### config.mk
export PLATFORM = ihp-sg13g2
export DESIGN_NAME = cpt_bin_mod_flat
export DESIGN_NICKNAME = d
export VERILOG_FILES = /design/src/rtl/cpt_bin_mod_if.sv /design/src/rtl/cpt_bin_mod.sv /design/src/flat_wrapper.sv
export SDC_FILE = /design/constraint.sdc
export NUM_CORES = 1
export LEC_CHECK = 0
export BUFFER_PORTS_ARGS = -buffer_cell sg13g2_buf_2
export CAP_MARGIN = 20
export CORE_AREA = 18 18 81 84
export DETAILED_ROUTE_END_ITERATION = 10
export DIE_AREA = 0 0 99 102
export PLACE_DENSITY = 0.78
export SYNTH_ARGS = -nofsm -noshare
export SYNTH_HDL_FRONTEND = slang
export SYNTH_SLANG_ARGS = --single-unit
### constraint.sdc
create_clock -name clk -period 1.45 [get_ports clk]
set_input_delay 0.145 -clock clk [delete_from_list [all_inputs] [get_ports clk]]
set_output_delay 0.145 -clock clk [all_outputs]
set_load 0.005 [all_outputs]
### src/rtl/cpt_bin_mod_if.sv
// Control and status bundle for the cpt_bin_mod up/down modulo counter.
// The master side drives the count controls and the slave (the counter)
// returns the current count, the boundary pulse and the sticky flag.
interface cpt_bin_mod_if #(
  parameter int SIZE = 8
);
  logic            activate;
  logic            up;
  logic            sat;
  logic            clear;
  logic            load;
  logic [SIZE-1:0] load_val;
  logic [SIZE-1:0] cpt;
  logic            tc;
  logic            ovf;

  modport master (
    output activate, up, sat, clear, load, load_val,
    input  cpt, tc, ovf
  );

  modport slave (
    input  activate, up, sat, clear, load, load_val,
    output cpt, tc, ovf
  );
endinterface

### src/rtl/cpt_bin_mod.sv
// Up/down modulo counter over the range 0..MAX with wrap or saturate at the
// boundaries, synchronous clear and clamped load, a registered one-cycle
// boundary pulse (tc) and a sticky boundary flag (ovf).
// Controls are prioritised clear > load > activate. All outputs come
// straight from flops, so there is no combinational input-to-output path.
module cpt_bin_mod #(
  parameter int SIZE = 8,
  parameter int MAX  = 255
) (
  input  logic           clk,
  input  logic           reset,
  cpt_bin_mod_if.slave   bus
);

  // Largest value representable in SIZE bits, computed wide enough that the
  // legality check below cannot itself overflow.
  localparam longint CAP = (longint'(1) << SIZE) - 1;

  // MAX must leave at least two states and must fit in the counter width.
  if ((MAX < 1) || (longint'(MAX) > CAP)) begin : gBadMax
    $error("cpt_bin_mod: MAX=%0d is outside the legal range 1..%0d", MAX, CAP);
  end

  // The interface width has to agree with the counter width.
  if ($bits(bus.cpt) != SIZE) begin : gBadWidth
    $error("cpt_bin_mod: interface width %0d does not match SIZE=%0d",
           $bits(bus.cpt), SIZE);
  end

  localparam logic [SIZE-1:0] MAXV = SIZE'(MAX);
  localparam logic [SIZE-1:0] ONE  = {{(SIZE-1){1'b0}}, 1'b1};

  logic [SIZE-1:0] cptQ;
  logic            tcQ;
  logic            ovfQ;

  logic [SIZE-1:0] cptNext;
  logic            tcNext;
  logic            ovfNext;
  logic            atTop;
  logic            atBottom;

  // Boundaries are judged on the present count, so the next value is always
  // either a +/-1 step strictly inside 0..MAX or an explicit wrap/hold value;
  // no carry or borrow beyond SIZE bits is ever formed.
  assign atTop    = (cptQ == MAXV);
  assign atBottom = (cptQ == '0);

  // Next-state selection: clear beats load beats activate; tc only rises
  // on a boundary event and is otherwise low for the following cycle.
  always_comb begin
    cptNext = cptQ;
    tcNext  = 1'b0;
    ovfNext = ovfQ;
    if (bus.clear) begin
      cptNext = '0;
      ovfNext = 1'b0;
    end else if (bus.load) begin
      cptNext = (bus.load_val > MAXV) ? MAXV : bus.load_val;
    end else if (bus.activate) begin
      if (bus.up) begin
        if (atTop) begin
          tcNext  = 1'b1;
          ovfNext = 1'b1;
          cptNext = bus.sat ? MAXV : '0;
        end else begin
          cptNext = cptQ + ONE;
        end
      end else begin
        if (atBottom) begin
          tcNext  = 1'b1;
          ovfNext = 1'b1;
          cptNext = bus.sat ? '0 : MAXV;
        end else begin
          cptNext = cptQ - ONE;
        end
      end
    end
  end

  // State registers; an active-low reset clears everything immediately,
  // cancelling any pending tc pulse.
  always_ff @(posedge clk or negedge reset) begin
    if (!reset) begin
      cptQ <= '0;
      tcQ  <= 1'b0;
      ovfQ <= 1'b0;
    end else begin
      cptQ <= cptNext;
      tcQ  <= tcNext;
      ovfQ <= ovfNext;
    end
  end

  assign bus.cpt = cptQ;
  assign bus.tc  = tcQ;
  assign bus.ovf = ovfQ;

endmodule

### src/flat_wrapper.sv
// flat-port wrapper written by rule: the top's interface ports become plain ports
module cpt_bin_mod_flat 
#(
  parameter int SIZE = 8,
  parameter int MAX  = 255
)
  (clk, reset, bus_activate, bus_up, bus_sat, bus_clear, bus_load, bus_load_val, bus_cpt, bus_tc, bus_ovf);
  cpt_bin_mod_if #(.SIZE(SIZE)) bus_i ();
  input  logic clk;
  input  logic reset;
  input wire logic [$bits(bus_i.activate)-1:0] bus_activate;
  input wire logic [$bits(bus_i.up)-1:0] bus_up;
  input wire logic [$bits(bus_i.sat)-1:0] bus_sat;
  input wire logic [$bits(bus_i.clear)-1:0] bus_clear;
  input wire logic [$bits(bus_i.load)-1:0] bus_load;
  input wire logic [$bits(bus_i.load_val)-1:0] bus_load_val;
  output wire logic [$bits(bus_i.cpt)-1:0] bus_cpt;
  output wire logic [$bits(bus_i.tc)-1:0] bus_tc;
  output wire logic [$bits(bus_i.ovf)-1:0] bus_ovf;
  assign bus_i.activate = bus_activate;
  assign bus_i.up = bus_up;
  assign bus_i.sat = bus_sat;
  assign bus_i.clear = bus_clear;
  assign bus_i.load = bus_load;
  assign bus_i.load_val = bus_load_val;
  assign bus_cpt = bus_i.cpt;
  assign bus_tc = bus_i.tc;
  assign bus_ovf = bus_i.ovf;
  cpt_bin_mod #(.SIZE(SIZE), .MAX(MAX)) u_core (.clk(clk), .reset(reset), .bus(bus_i));
endmodule
==> flow_summary.yaml, run 1 <==
drt:
  vias_per_cell: 6.68
  dr.pass1.iters: 4
  drtIter0Drc: 114
  antenna_violating_nets_post_route: 0
  wire_per_inst_um: 24.3
  drcViolationCount: 0
  routed-via-count: 1089
  totalWireLength_mm: 3.96
timing:
  drv_fanout: 0
  worst_slack_ns: 0.201
  final_slew_violations: 0
  final-hold-violation-count: 0
  rsz0062_at_grt: "false"
  fin_worst_skew_ns: 0.00620
  setup_violations: 0
  slew_headroom: 0.919
  hold_slack_ns: 0.158
  part_of_the_cycle_the_worst_path_needs: 0.861
  timing.final.crit_period_ns: 1.25
  timing_worst_slew_pin_value_ns: 0.203
  fin_setup_tns_ns: 0
  max_freq_mhz: 801
setup_path:
  critical_path_class: "reg2reg"
  r2r_cells: 6
  worst_flop_to_flop_path_startpoint: "u_core.bus.cpt[5]"
  crit_required_ns: 1.47
  crit_fanout: 8
  worst_ep_arrival_time_ns: 1.27
  r2r_setup_slack_ns: 0.20
  worstSetupEndpointType: "register"
  cp-startpoint: "u_core.bus.cpt[5]"
  cp-start-kind: "register"
  worstReg2RegEnd: "u_core.bus.cpt[1]"
clocking:
  clkSlewWorstSetupHoldPaths_ns: 0.06
  postCtsHoldBufs: 0
  clk_path_buf_depth: 2
  clock_tree.root_cell: "sg13g2_buf_2"
  cts.htree.levels: 1
  cts.repair_timing.setup_buffer_count: 0
  cts-buffers-inserted: 3
  tritoncts: "done"
  worstSkewPairLatency_ns: 0.16
  tritoncts_num_sinks: 10
  cts_resizes: 0
cells_and_area:
  finalInstanceArea_mm2: 0.00193
  fillerInstances: 260
  areaGrowthSynthToFinish_pct: 9.49
  finalNonFillerCells: 163
  antenna-diode-count: 0
  finish.net_count: 180
  post-route-util: 0.480
  drive_gt1_frac: 0.209
pwr:
  power_per_cell_area_mw_per_mm2: 364
  pwr-share-seq: 0.591
  vdd.ir_drop.worst_mv: 3.50
  power_frac_comb: 0.269
  power.switching_mw: 0.185
  power.switching_fraction: 0.264
  post-layout-total-power_mw: 0.701
  p_int_mw: 0.516
  clock_power_share: 0.141
  p_leak_nw: 136
grt:
  grt_pass1_wl_mm: 6.67
  grt_start_max_net_pins: 9
  grtUsageTotal: 0.0576
  grt_remaining_overflow: 0
  grt_pass1_vias: 1096
  antenna_found_initial: 0
placed_design:
  dp_worst_setup_slack_ns: 0.241
  place.detailed.instances: 160
  io_buffer_count: 24
  place_area_mm2: 0.00190
  gpl.final_weighted_congestion: 0.490
  hpwlAfterDp_mm: 3.34
yosys:
  synthesis.yosys.warnings: 1
  synth.ff_latch_count: 10
  synth_seq_area_share: 0.279
  yosys.cell_types.count: 30
  syn-num-nets: 149
  synth_compound_gate_area_share: 0.240
  synthXorXnorAreaFrac: 0.00826
  synthesis.area_mm2: 0.00176
  syn-mean-instance-area_um2: 13.1
  synth_comb_area_leader: "simple AND/OR/NAND/NOR gates"
  synthesized_netlist_cell_count: 134
  yosys-mux-area-fraction: 0.0206
  synth-simple-area-share: 0.318
worst_hold_path:
  hold-path-endpoint: "u_core.bus.ovf"
  hold_class: "in2reg"
  timing.hold.worst_path_depth: 2
  hp-start: "bus_clear"
run:
  drv.max_cap_violation_count: 0
die:
  die_width_um: 99
  design.core.area_mm2: 0.00401
  n_tap_cell: 0
  ios: 25
  floorplan.die_area_mm2: 0.0101
  std_cell_rows: 17
  die_h_um: 102
  start_util: 0.438
status:
  outcome: "complete, no violations"
## kinds of logic after synthesis
family,Yosys count
simple gates,60
mux,2
buf+inv,22
xor+xnor,1
flops,10
compound gates,39
## synthesized netlist by cell type, drive strengths merged
cell type	number	share of area
nor4	5	0.037
a21o	6	0.044
nor3	12	0.066
dfrbpq	10	0.28
and2	1	0.0052
a21oi	10	0.052
o21ai	14	0.072
nand2	11	0.045
nand3	4	0.021
and3	1	0.0072
mux2	2	0.021
nand4	4	0.025
nor2	14	0.060
a22oi	1	0.0062
buf	11	0.10
nand2b	3	0.015
nor2b	1	0.0052
and4	1	0.0093
xnor2	1	0.0083
or4	2	0.017
a221oi	8	0.066
inv	11	0.034
or2	1	0.0052
## worst max path at each step
stage,end,slack [ns],cells past startpoint
global placement,u_core.bus.cpt[4],0.31,5
finish,u_core.bus.cpt[1],0.20,6
global route,u_core.bus.cpt[1],0.1,6
CTS,u_core.bus.cpt[1],0.21,6
floorplan,u_core.bus.cpt[1],0.36,7
detailed placement,u_core.bus.cpt[1],0.24,6
## cell type report
class / instances / area (um2) / area share
clock buffers: 3 / 27.2 / 0.0141
inverters: 11 / 59.9 / 0.0311
multi-input cells: 102 / 1030 / 0.536
flip-flops and latches: 10 / 490 / 0.254
repair buffers: 37 / 316 / 0.164
## routing by layer
metal,GRT usage,routed length [um],part of all wire,vias to the layer above
Metal1,-,-,-,550
Metal2,0.150,2040,0.51,485
Metal3,0.0847,1700,0.43,54
Metal4,0.00282,218,0.055,0
Metal5,0,0,0,-
## power groups by stage
stage | Combinational, mW | Sequential (mW) | Clock [mW]
after floorplan | 0.142 | 0.415 | 0
after global placement | 0.181 | 0.418 | 0
after detailed placement | 0.186 | 0.420 | 0
after CTS | 0.187 | 0.414 | 0.100
after global routing | 0.210 | 0.416 | 0.109
final | 0.189 | 0.414 | 0.0985
## cell usage in the layout, fill, tap and decap left out, types with 4 or more instances in the layout
master and n:
sg13g2_a21o_1 5, sg13g2_nand3_1 4, sg13g2_a221oi_1 8, sg13g2_nor4_1 4
sg13g2_buf_2 29, sg13g2_buf_1 11, sg13g2_a21oi_1 10, sg13g2_nand4_1 4
sg13g2_dfrbpq_1 10, sg13g2_nor2_1 13, sg13g2_inv_1 11, sg13g2_nor3_1 11
sg13g2_nand2_1 11, sg13g2_o21ai_1 14
## worst max-delay path, cell delays in order (launching register included)
cell and delay [ns]:
sg13g2_dfrbpq_1 0.24, sg13g2_buf_1 0.18, sg13g2_nand4_1 0.19, sg13g2_nor3_1 0.17
sg13g2_a21o_2 0.14, sg13g2_nor2_2 0.05, sg13g2_a221oi_1 0.15
## registers in the layout (all words and copies together) (netlist names)
name            count
u_core.bus.ovf      1
u_core.bus.tc       1
u_core.bus.cpt      8
Power figures use the tool's default switching activity.
==> run 2, diff against run 1 <==
--- a/config.mk
+++ b/config.mk
@@ -7,10 +7,12 @@
 export LEC_CHECK = 0
 export BUFFER_PORTS_ARGS = -buffer_cell sg13g2_buf_2
 export CAP_MARGIN = 20
-export CORE_AREA = 18 18 81 84
+export CELL_PAD_IN_SITES_DETAIL_PLACEMENT = 0
+export CELL_PAD_IN_SITES_GLOBAL_PLACEMENT = 1
+export CORE_AREA = 18 18 85 88
 export DETAILED_ROUTE_END_ITERATION = 10
-export DIE_AREA = 0 0 99 102
-export PLACE_DENSITY = 0.78
+export DIE_AREA = 0 0 103 106
+export PLACE_DENSITY = 0.88
 export SYNTH_ARGS = -nofsm -noshare
 export SYNTH_HDL_FRONTEND = slang
 export SYNTH_SLANG_ARGS = --single-unit
==> run 2 against run 1 <==
  * Worst hold slack got worse by 0.0064 ns
  * Setup slack got worse by 0.064 ns
  * Wire length increased by 1.6%
  * Die area increased by 8.1%
  * Sequential share of layout area decreased by 0.072 points
  * Cell area increased by 0.28%
  * Critical path type unchanged
==> flow_summary.yaml, run 2 (same netlist as run 1, synthesis figures left out) <==
timing:
  drv_fanout: 0
  setup_violations: 0
  part_of_the_cycle_the_worst_path_needs: 0.905
  hold_slack_ns: 0.151
  final-hold-violation-count: 0
  rsz0062_at_grt: "false"
  fin_worst_skew_ns: 0.00397
  final_slew_violations: 0
  timing_worst_slew_pin_value_ns: 0.209
  worst_slack_ns: 0.137
  fin_setup_tns_ns: 0
  max_freq_mhz: 762
  timing.final.crit_period_ns: 1.31
  slew_headroom: 0.917
pwr:
  power_frac_comb: 0.261
  vdd.ir_drop.worst_mv: 2.92
  p_int_mw: 0.516
  power.switching_fraction: 0.270
  power.switching_mw: 0.191
  p_leak_nw: 169
  pwr-share-seq: 0.589
  clock_power_share: 0.149
  power_per_cell_area_mw_per_mm2: 366
cells_and_area:
  flip_flop_count_of_the_largest_register_after_layout: 8
  drive_gt1_frac: 0.201
  most_common_library_cell_in_the_layout_ignoring_fill_and_taps: "sg13g2_buf_2"
  antenna-diode-count: 0
  most-common-layout-cells: "sg13g2_buf_2 (28), sg13g2_o21ai_1 (14), sg13g2_nor2_1 (13), sg13g2_buf_1 (13)"
  areaGrowthSynthToFinish_pct: 9.80
  finish.net_count: 181
drt:
  routed-via-count: 1088
  dr.pass1.iters: 4
  vias_per_cell: 6.63
  totalWireLength_mm: 4.02
  drcViolationCount: 0
  wire_per_inst_um: 24.5
  drtIter0Drc: 92
  antenna_violating_nets_post_route: 0
grt:
  antenna_found_initial: 0
  grt_start_max_net_pins: 9
  grtUsageTotal: 0.0527
  grt_remaining_overflow: 0
  grt_pass1_vias: 1078
  grt_pass1_wl_mm: 6.50
worst_hold_path:
  hold_class: "in2reg"
  hold-path-endpoint: "u_core.bus.cpt[7]"
  timing.hold.worst_path_depth: 2
  hp-start: "bus_clear"
setup_path:
  worst_flop_to_flop_path_startpoint: "u_core.bus.cpt[2]"
  critPathSlowestCell: "sg13g2_dfrbpq_1"
  r2r_cells: 6
  crit_required_ns: 1.48
  cp_slowest_stage_delay_ns: 0.27
  cp_cell_sequence: "buf_1 -> nand4_1 -> nor3_1 -> a21o_2 -> nor2_2 -> a221oi_1"
  crit_fanout: 7
  worst_path_dominant_cell_family: "simple AND/OR/NAND/NOR gates"
  critical_path_class: "reg2reg"
  cp-startpoint: "u_core.bus.cpt[2]"
  worstSetupEndpointType: "register"
  critical_path_buf_inv_count: 1
  cp-start-kind: "register"
  r2r_setup_slack_ns: 0.14
  worst_ep_arrival_time_ns: 1.34
  worstReg2RegEnd: "u_core.bus.cpt[2]"
placed_design:
  io_buffer_count: 24
  dp_worst_setup_slack_ns: 0.199
  gpl.final_weighted_congestion: 0.493
  hpwlAfterDp_mm: 3.22
clocking:
  tritoncts: "done"
  postCtsHoldBufs: 0
  cts-buffers-inserted: 3
  clock_tree.root_cell: "sg13g2_buf_2"
  clkSlewWorstSetupHoldPaths_ns: 0.07
  clk_path_buf_depth: 2
  cts_resizes: 0
  tritoncts_num_sinks: 10
  cts.htree.levels: 1
  cts.repair_timing.setup_buffer_count: 0
  worstSkewPairLatency_ns: 0.17
status:
  outcome: "complete, no violations"
die:
  start_util: 0.387
  design.core.area_mm2: 0.00454
  n_tap_cell: 0
  ios: 25
  std_cell_rows: 18
  floorplan.die_area_mm2: 0.0109
  die_h_um: 106
  die_width_um: 103
run:
  drv.max_cap_violation_count: 0
-- run 2: final cells by class --
class,instances,area [um2]
Sequential cell,10,490
Timing Repair Buffer,38,321
Multi-Input combinational cell,102,1030
Inverter,11,59.9
Fill cell,299,2610
Clock buffer,3,27.2
-- run 2: worst max path at each step --
stage	endpoint	slack, ns	depth (start not counted)
6_report	u_core.bus.cpt[2]	0.14	6
5_1_grt	u_core.bus.cpt[2]	0.02	6
4_1_cts	u_core.bus.cpt[2]	0.17	6
3_5_place_dp	u_core.bus.cpt[2]	0.20	6
3_3_place_gp	u_core.bus.cpt[5]	0.24	6
2_1_floorplan	u_core.bus.cpt[1]	0.36	7
-- run 2: routing by layer --
layer   wire, um  up-vias  track usage
Metal1         -      551            -
Metal4       202        0            0
Metal2      2090      497        0.147
Metal3      1730       40       0.0755
Metal5         0        -            0
-- run 2: worst reg2reg max path, delay by kind of cell (launching register included) --
kind | cells | stage delay, ns
simple gates | 3 | 0.46
compound gates | 2 | 0.29
flops | 1 | 0.27
buf+inv | 1 | 0.15
-- run 2: power by group through the flow --
stage          sequential, mW  clock, mW  combinational [mW]
3_3_place_gp            0.422          0               0.179
3_5_place_dp            0.423          0               0.182
4_1_cts                 0.416      0.107               0.183
5_1_grt                 0.419      0.115               0.206
2_1_floorplan           0.415          0               0.142
6_report                0.417      0.106               0.185
-- run 2: stage by stage --
step / power (mW) / utilization / cells / cell area, um2
detailed placement: 0.605 / 0.419 / 161 / 1900
global route: 0.740 / 0.425 / 164 / 1930
floorplan: 0.557 / - / 134 / 1760
global placement: 0.601 / 0.419 / 161 / 1900
CTS: 0.706 / 0.425 / 164 / 1930
finish: 0.707 / 0.425 / 164 / 1930
==> run 3, diff against run 2 <==
--- a/config.mk
+++ b/config.mk
@@ -13,6 +13,7 @@
 export DETAILED_ROUTE_END_ITERATION = 10
 export DIE_AREA = 0 0 103 106
 export PLACE_DENSITY = 0.88
+export SETUP_SLACK_MARGIN = 0.5
 export SYNTH_ARGS = -nofsm -noshare
 export SYNTH_HDL_FRONTEND = slang
 export SYNTH_SLANG_ARGS = --single-unit
==> run 3 against run 2 <==
  * Cell area increased by 11%
  * Critical path depth unchanged
  * Cell count increased by 11%
  * Clock power increased by 4%
  * Total power increased by 6.3%
  * Sequential share of layout area decreased by 2.1 points
  * Clock skew increased by 0.00084 ns
  * First-iteration DRC count increased by 36%
==> flow_summary.yaml, run 3 (same netlist as run 1, synthesis figures left out) <==
drt:
  drcViolationCount: 0
  vias_per_cell: 6.59
  drtIter0Drc: 125
  totalWireLength_mm: 4.45
  routed-via-count: 1200
  wl_metal4_um: 325
  wire_per_inst_um: 24.4
  antenna_violating_nets_post_route: 0
  dr.pass1.iters: 4
  drt-metal2-wl_mm: 2.09
  metal3RoutedLength_mm: 2.03
grt:
  grt_pass1_wl_mm: 7.08
  grt.busiest_layer: "Metal2"
  antenna_found_initial: 0
  gr-usage-metal3: 0.0887
  grt_start_max_net_pins: 9
  grtUsageTotal: 0.0581
  grt_use_metal4: 0.00933
  globalRoutemetal2Util: 0.144
  grt_pass1_vias: 1207
  grt_remaining_overflow: 0
pwr:
  power_per_cell_area_mw_per_mm2: 351
  power_frac_comb: 0.294
  power.switching_mw: 0.204
  clock_power_share: 0.147
  p_leak_nw: 158
  p_int_mw: 0.547
  post-layout-total-power_mw: 0.751
  pwr-share-seq: 0.559
  power.switching_fraction: 0.271
  vdd.ir_drop.worst_mv: 3.87
clocking:
  cts.htree.levels: 1
  tritoncts_num_sinks: 10
  tritoncts: "done"
  clkSlewWorstSetupHoldPaths_ns: 0.06
  postCtsHoldBufs: 0
  clock_tree.root_cell: "sg13g2_buf_2"
  worstSkewPairLatency_ns: 0.16
  cts-buffers-inserted: 3
  clk_path_buf_depth: 2
worst_hold_path:
  hold_class: "in2reg"
timing:
  fin_worst_skew_ns: 0.00481
  final-hold-violation-count: 0
  rsz0062_at_grt: "true"
  drv_fanout: 0
  max_freq_mhz: 866
  fin_setup_tns_ns: 0
  final_slew_violations: 0
  part_of_the_cycle_the_worst_path_needs: 0.797
  slew_headroom: 0.928
  setup_violations: 0
  timing_worst_slew_pin_value_ns: 0.179
  timing.final.crit_period_ns: 1.16
setup_path:
  cp_slowest_stage_delay_ns: 0.24
  critPathSlowestCell: "sg13g2_dfrbpq_2"
  critical_path_class: "reg2reg"
  critical_path_buf_inv_count: 1
  worst_ep_arrival_time_ns: 1.18
  cp-start-kind: "register"
  crit_required_ns: 1.47
  cp_cell_sequence: "or4_1 -> buf_2 -> nor3_2 -> a21o_2 -> nor2_2 -> a221oi_1"
  worstSetupEndpointType: "register"
  worst_path_dominant_cell_family: "simple AND/OR/NAND/NOR gates"
  crit_fanout: 8
cells_and_area:
  finish.net_count: 198
  finalInstanceArea_mm2: 0.00214
  most-common-layout-cells: "sg13g2_buf_2 (33), sg13g2_buf_1 (25), sg13g2_o21ai_1 (14), sg13g2_inv_1 (11), sg13g2_nand2_1 (11)"
  flip_flop_count_of_the_largest_register_after_layout: 8
  most_common_library_cell_in_the_layout_ignoring_fill_and_taps: "sg13g2_buf_2"
  antenna-diode-count: 0
  drive_gt1_frac: 0.291
  areaGrowthSynthToFinish_pct: 21.7
placed_design:
  hpwlAfterDp_mm: 3.27
  place_area_mm2: 0.00191
  io_buffer_count: 24
  gpl.final_weighted_congestion: 0.509
status:
  outcome: "complete, no violations"
die:
  design.core.area_mm2: 0.00454
  die_h_um: 106
  n_tap_cell: 0
  die_width_um: 103
  ios: 25
  std_cell_rows: 18
  start_util: 0.387
  floorplan.die_area_mm2: 0.0109
run:
  drv.max_cap_violation_count: 0
==> run 3: power groups by stage <==
stage | Combinational (mW) | Sequential, mW | Clock, mW
after floorplan | 0.147 | 0.416 | 0
after global placement | 0.180 | 0.423 | 0
after detailed placement | 0.182 | 0.424 | 0
after CTS | 0.212 | 0.417 | 0.116
after global routing | 0.244 | 0.421 | 0.128
final | 0.221 | 0.420 | 0.110
==> run 3: repair_timing <==
action | 4_1_cts | 5_1_grt
gates resized for setup | 11 | 2
setup buffers | 15 | 2
pin swaps | 12 | 4
setup endpoints to repair | 10 | 11
hold endpoints to repair | 0 | 0
==> run 3: layout make-up <==
cell class,count,area [um2]
Fill cell,295,2400
Inverter,11,59.9
Clock buffer,4,34.5
Sequential cell,10,499
Timing Repair Buffer,55,461
Multi-Input combinational cell,102,1090
==> run 3: per-layer routing <==
layer | up-vias | share of wire
Metal4 | 0 | 0.073
Metal3 | 62 | 0.46
Metal5 | - | 0
Metal1 | 585 | -
Metal2 | 553 | 0.47
==> run 3: worst paths after layout <==
path,from,endpoint,slack [ns],depth (start not counted)
setup / recovery,u_core.bus.cpt[2],u_core.bus.cpt[2],0.29,6
hold / removal,bus_clear,u_core.bus.cpt[4],0.15,2
setup reg to reg,u_core.bus.cpt[2],u_core.bus.cpt[2],0.29,6
hold reg to reg,u_core.bus.ovf,u_core.bus.ovf,0.30,2
max in group asynchronous,reset,u_core.bus.cpt[5],1.03,2
min in group asynchronous,reset,u_core.bus.cpt[0],0.21,1
==> run 3: through the flow <==
stage,util,hold WS (ns),cells,setup WS [ns]
2_1_floorplan,-,0.242,134,0.390
3_3_place_gp,0.421,0.275,161,0.299
3_5_place_dp,0.421,0.285,161,0.256
4_1_cts,0.465,0.143,180,0.317
5_1_grt,0.471,0.145,182,0.208
6_report,0.471,0.150,182,0.295
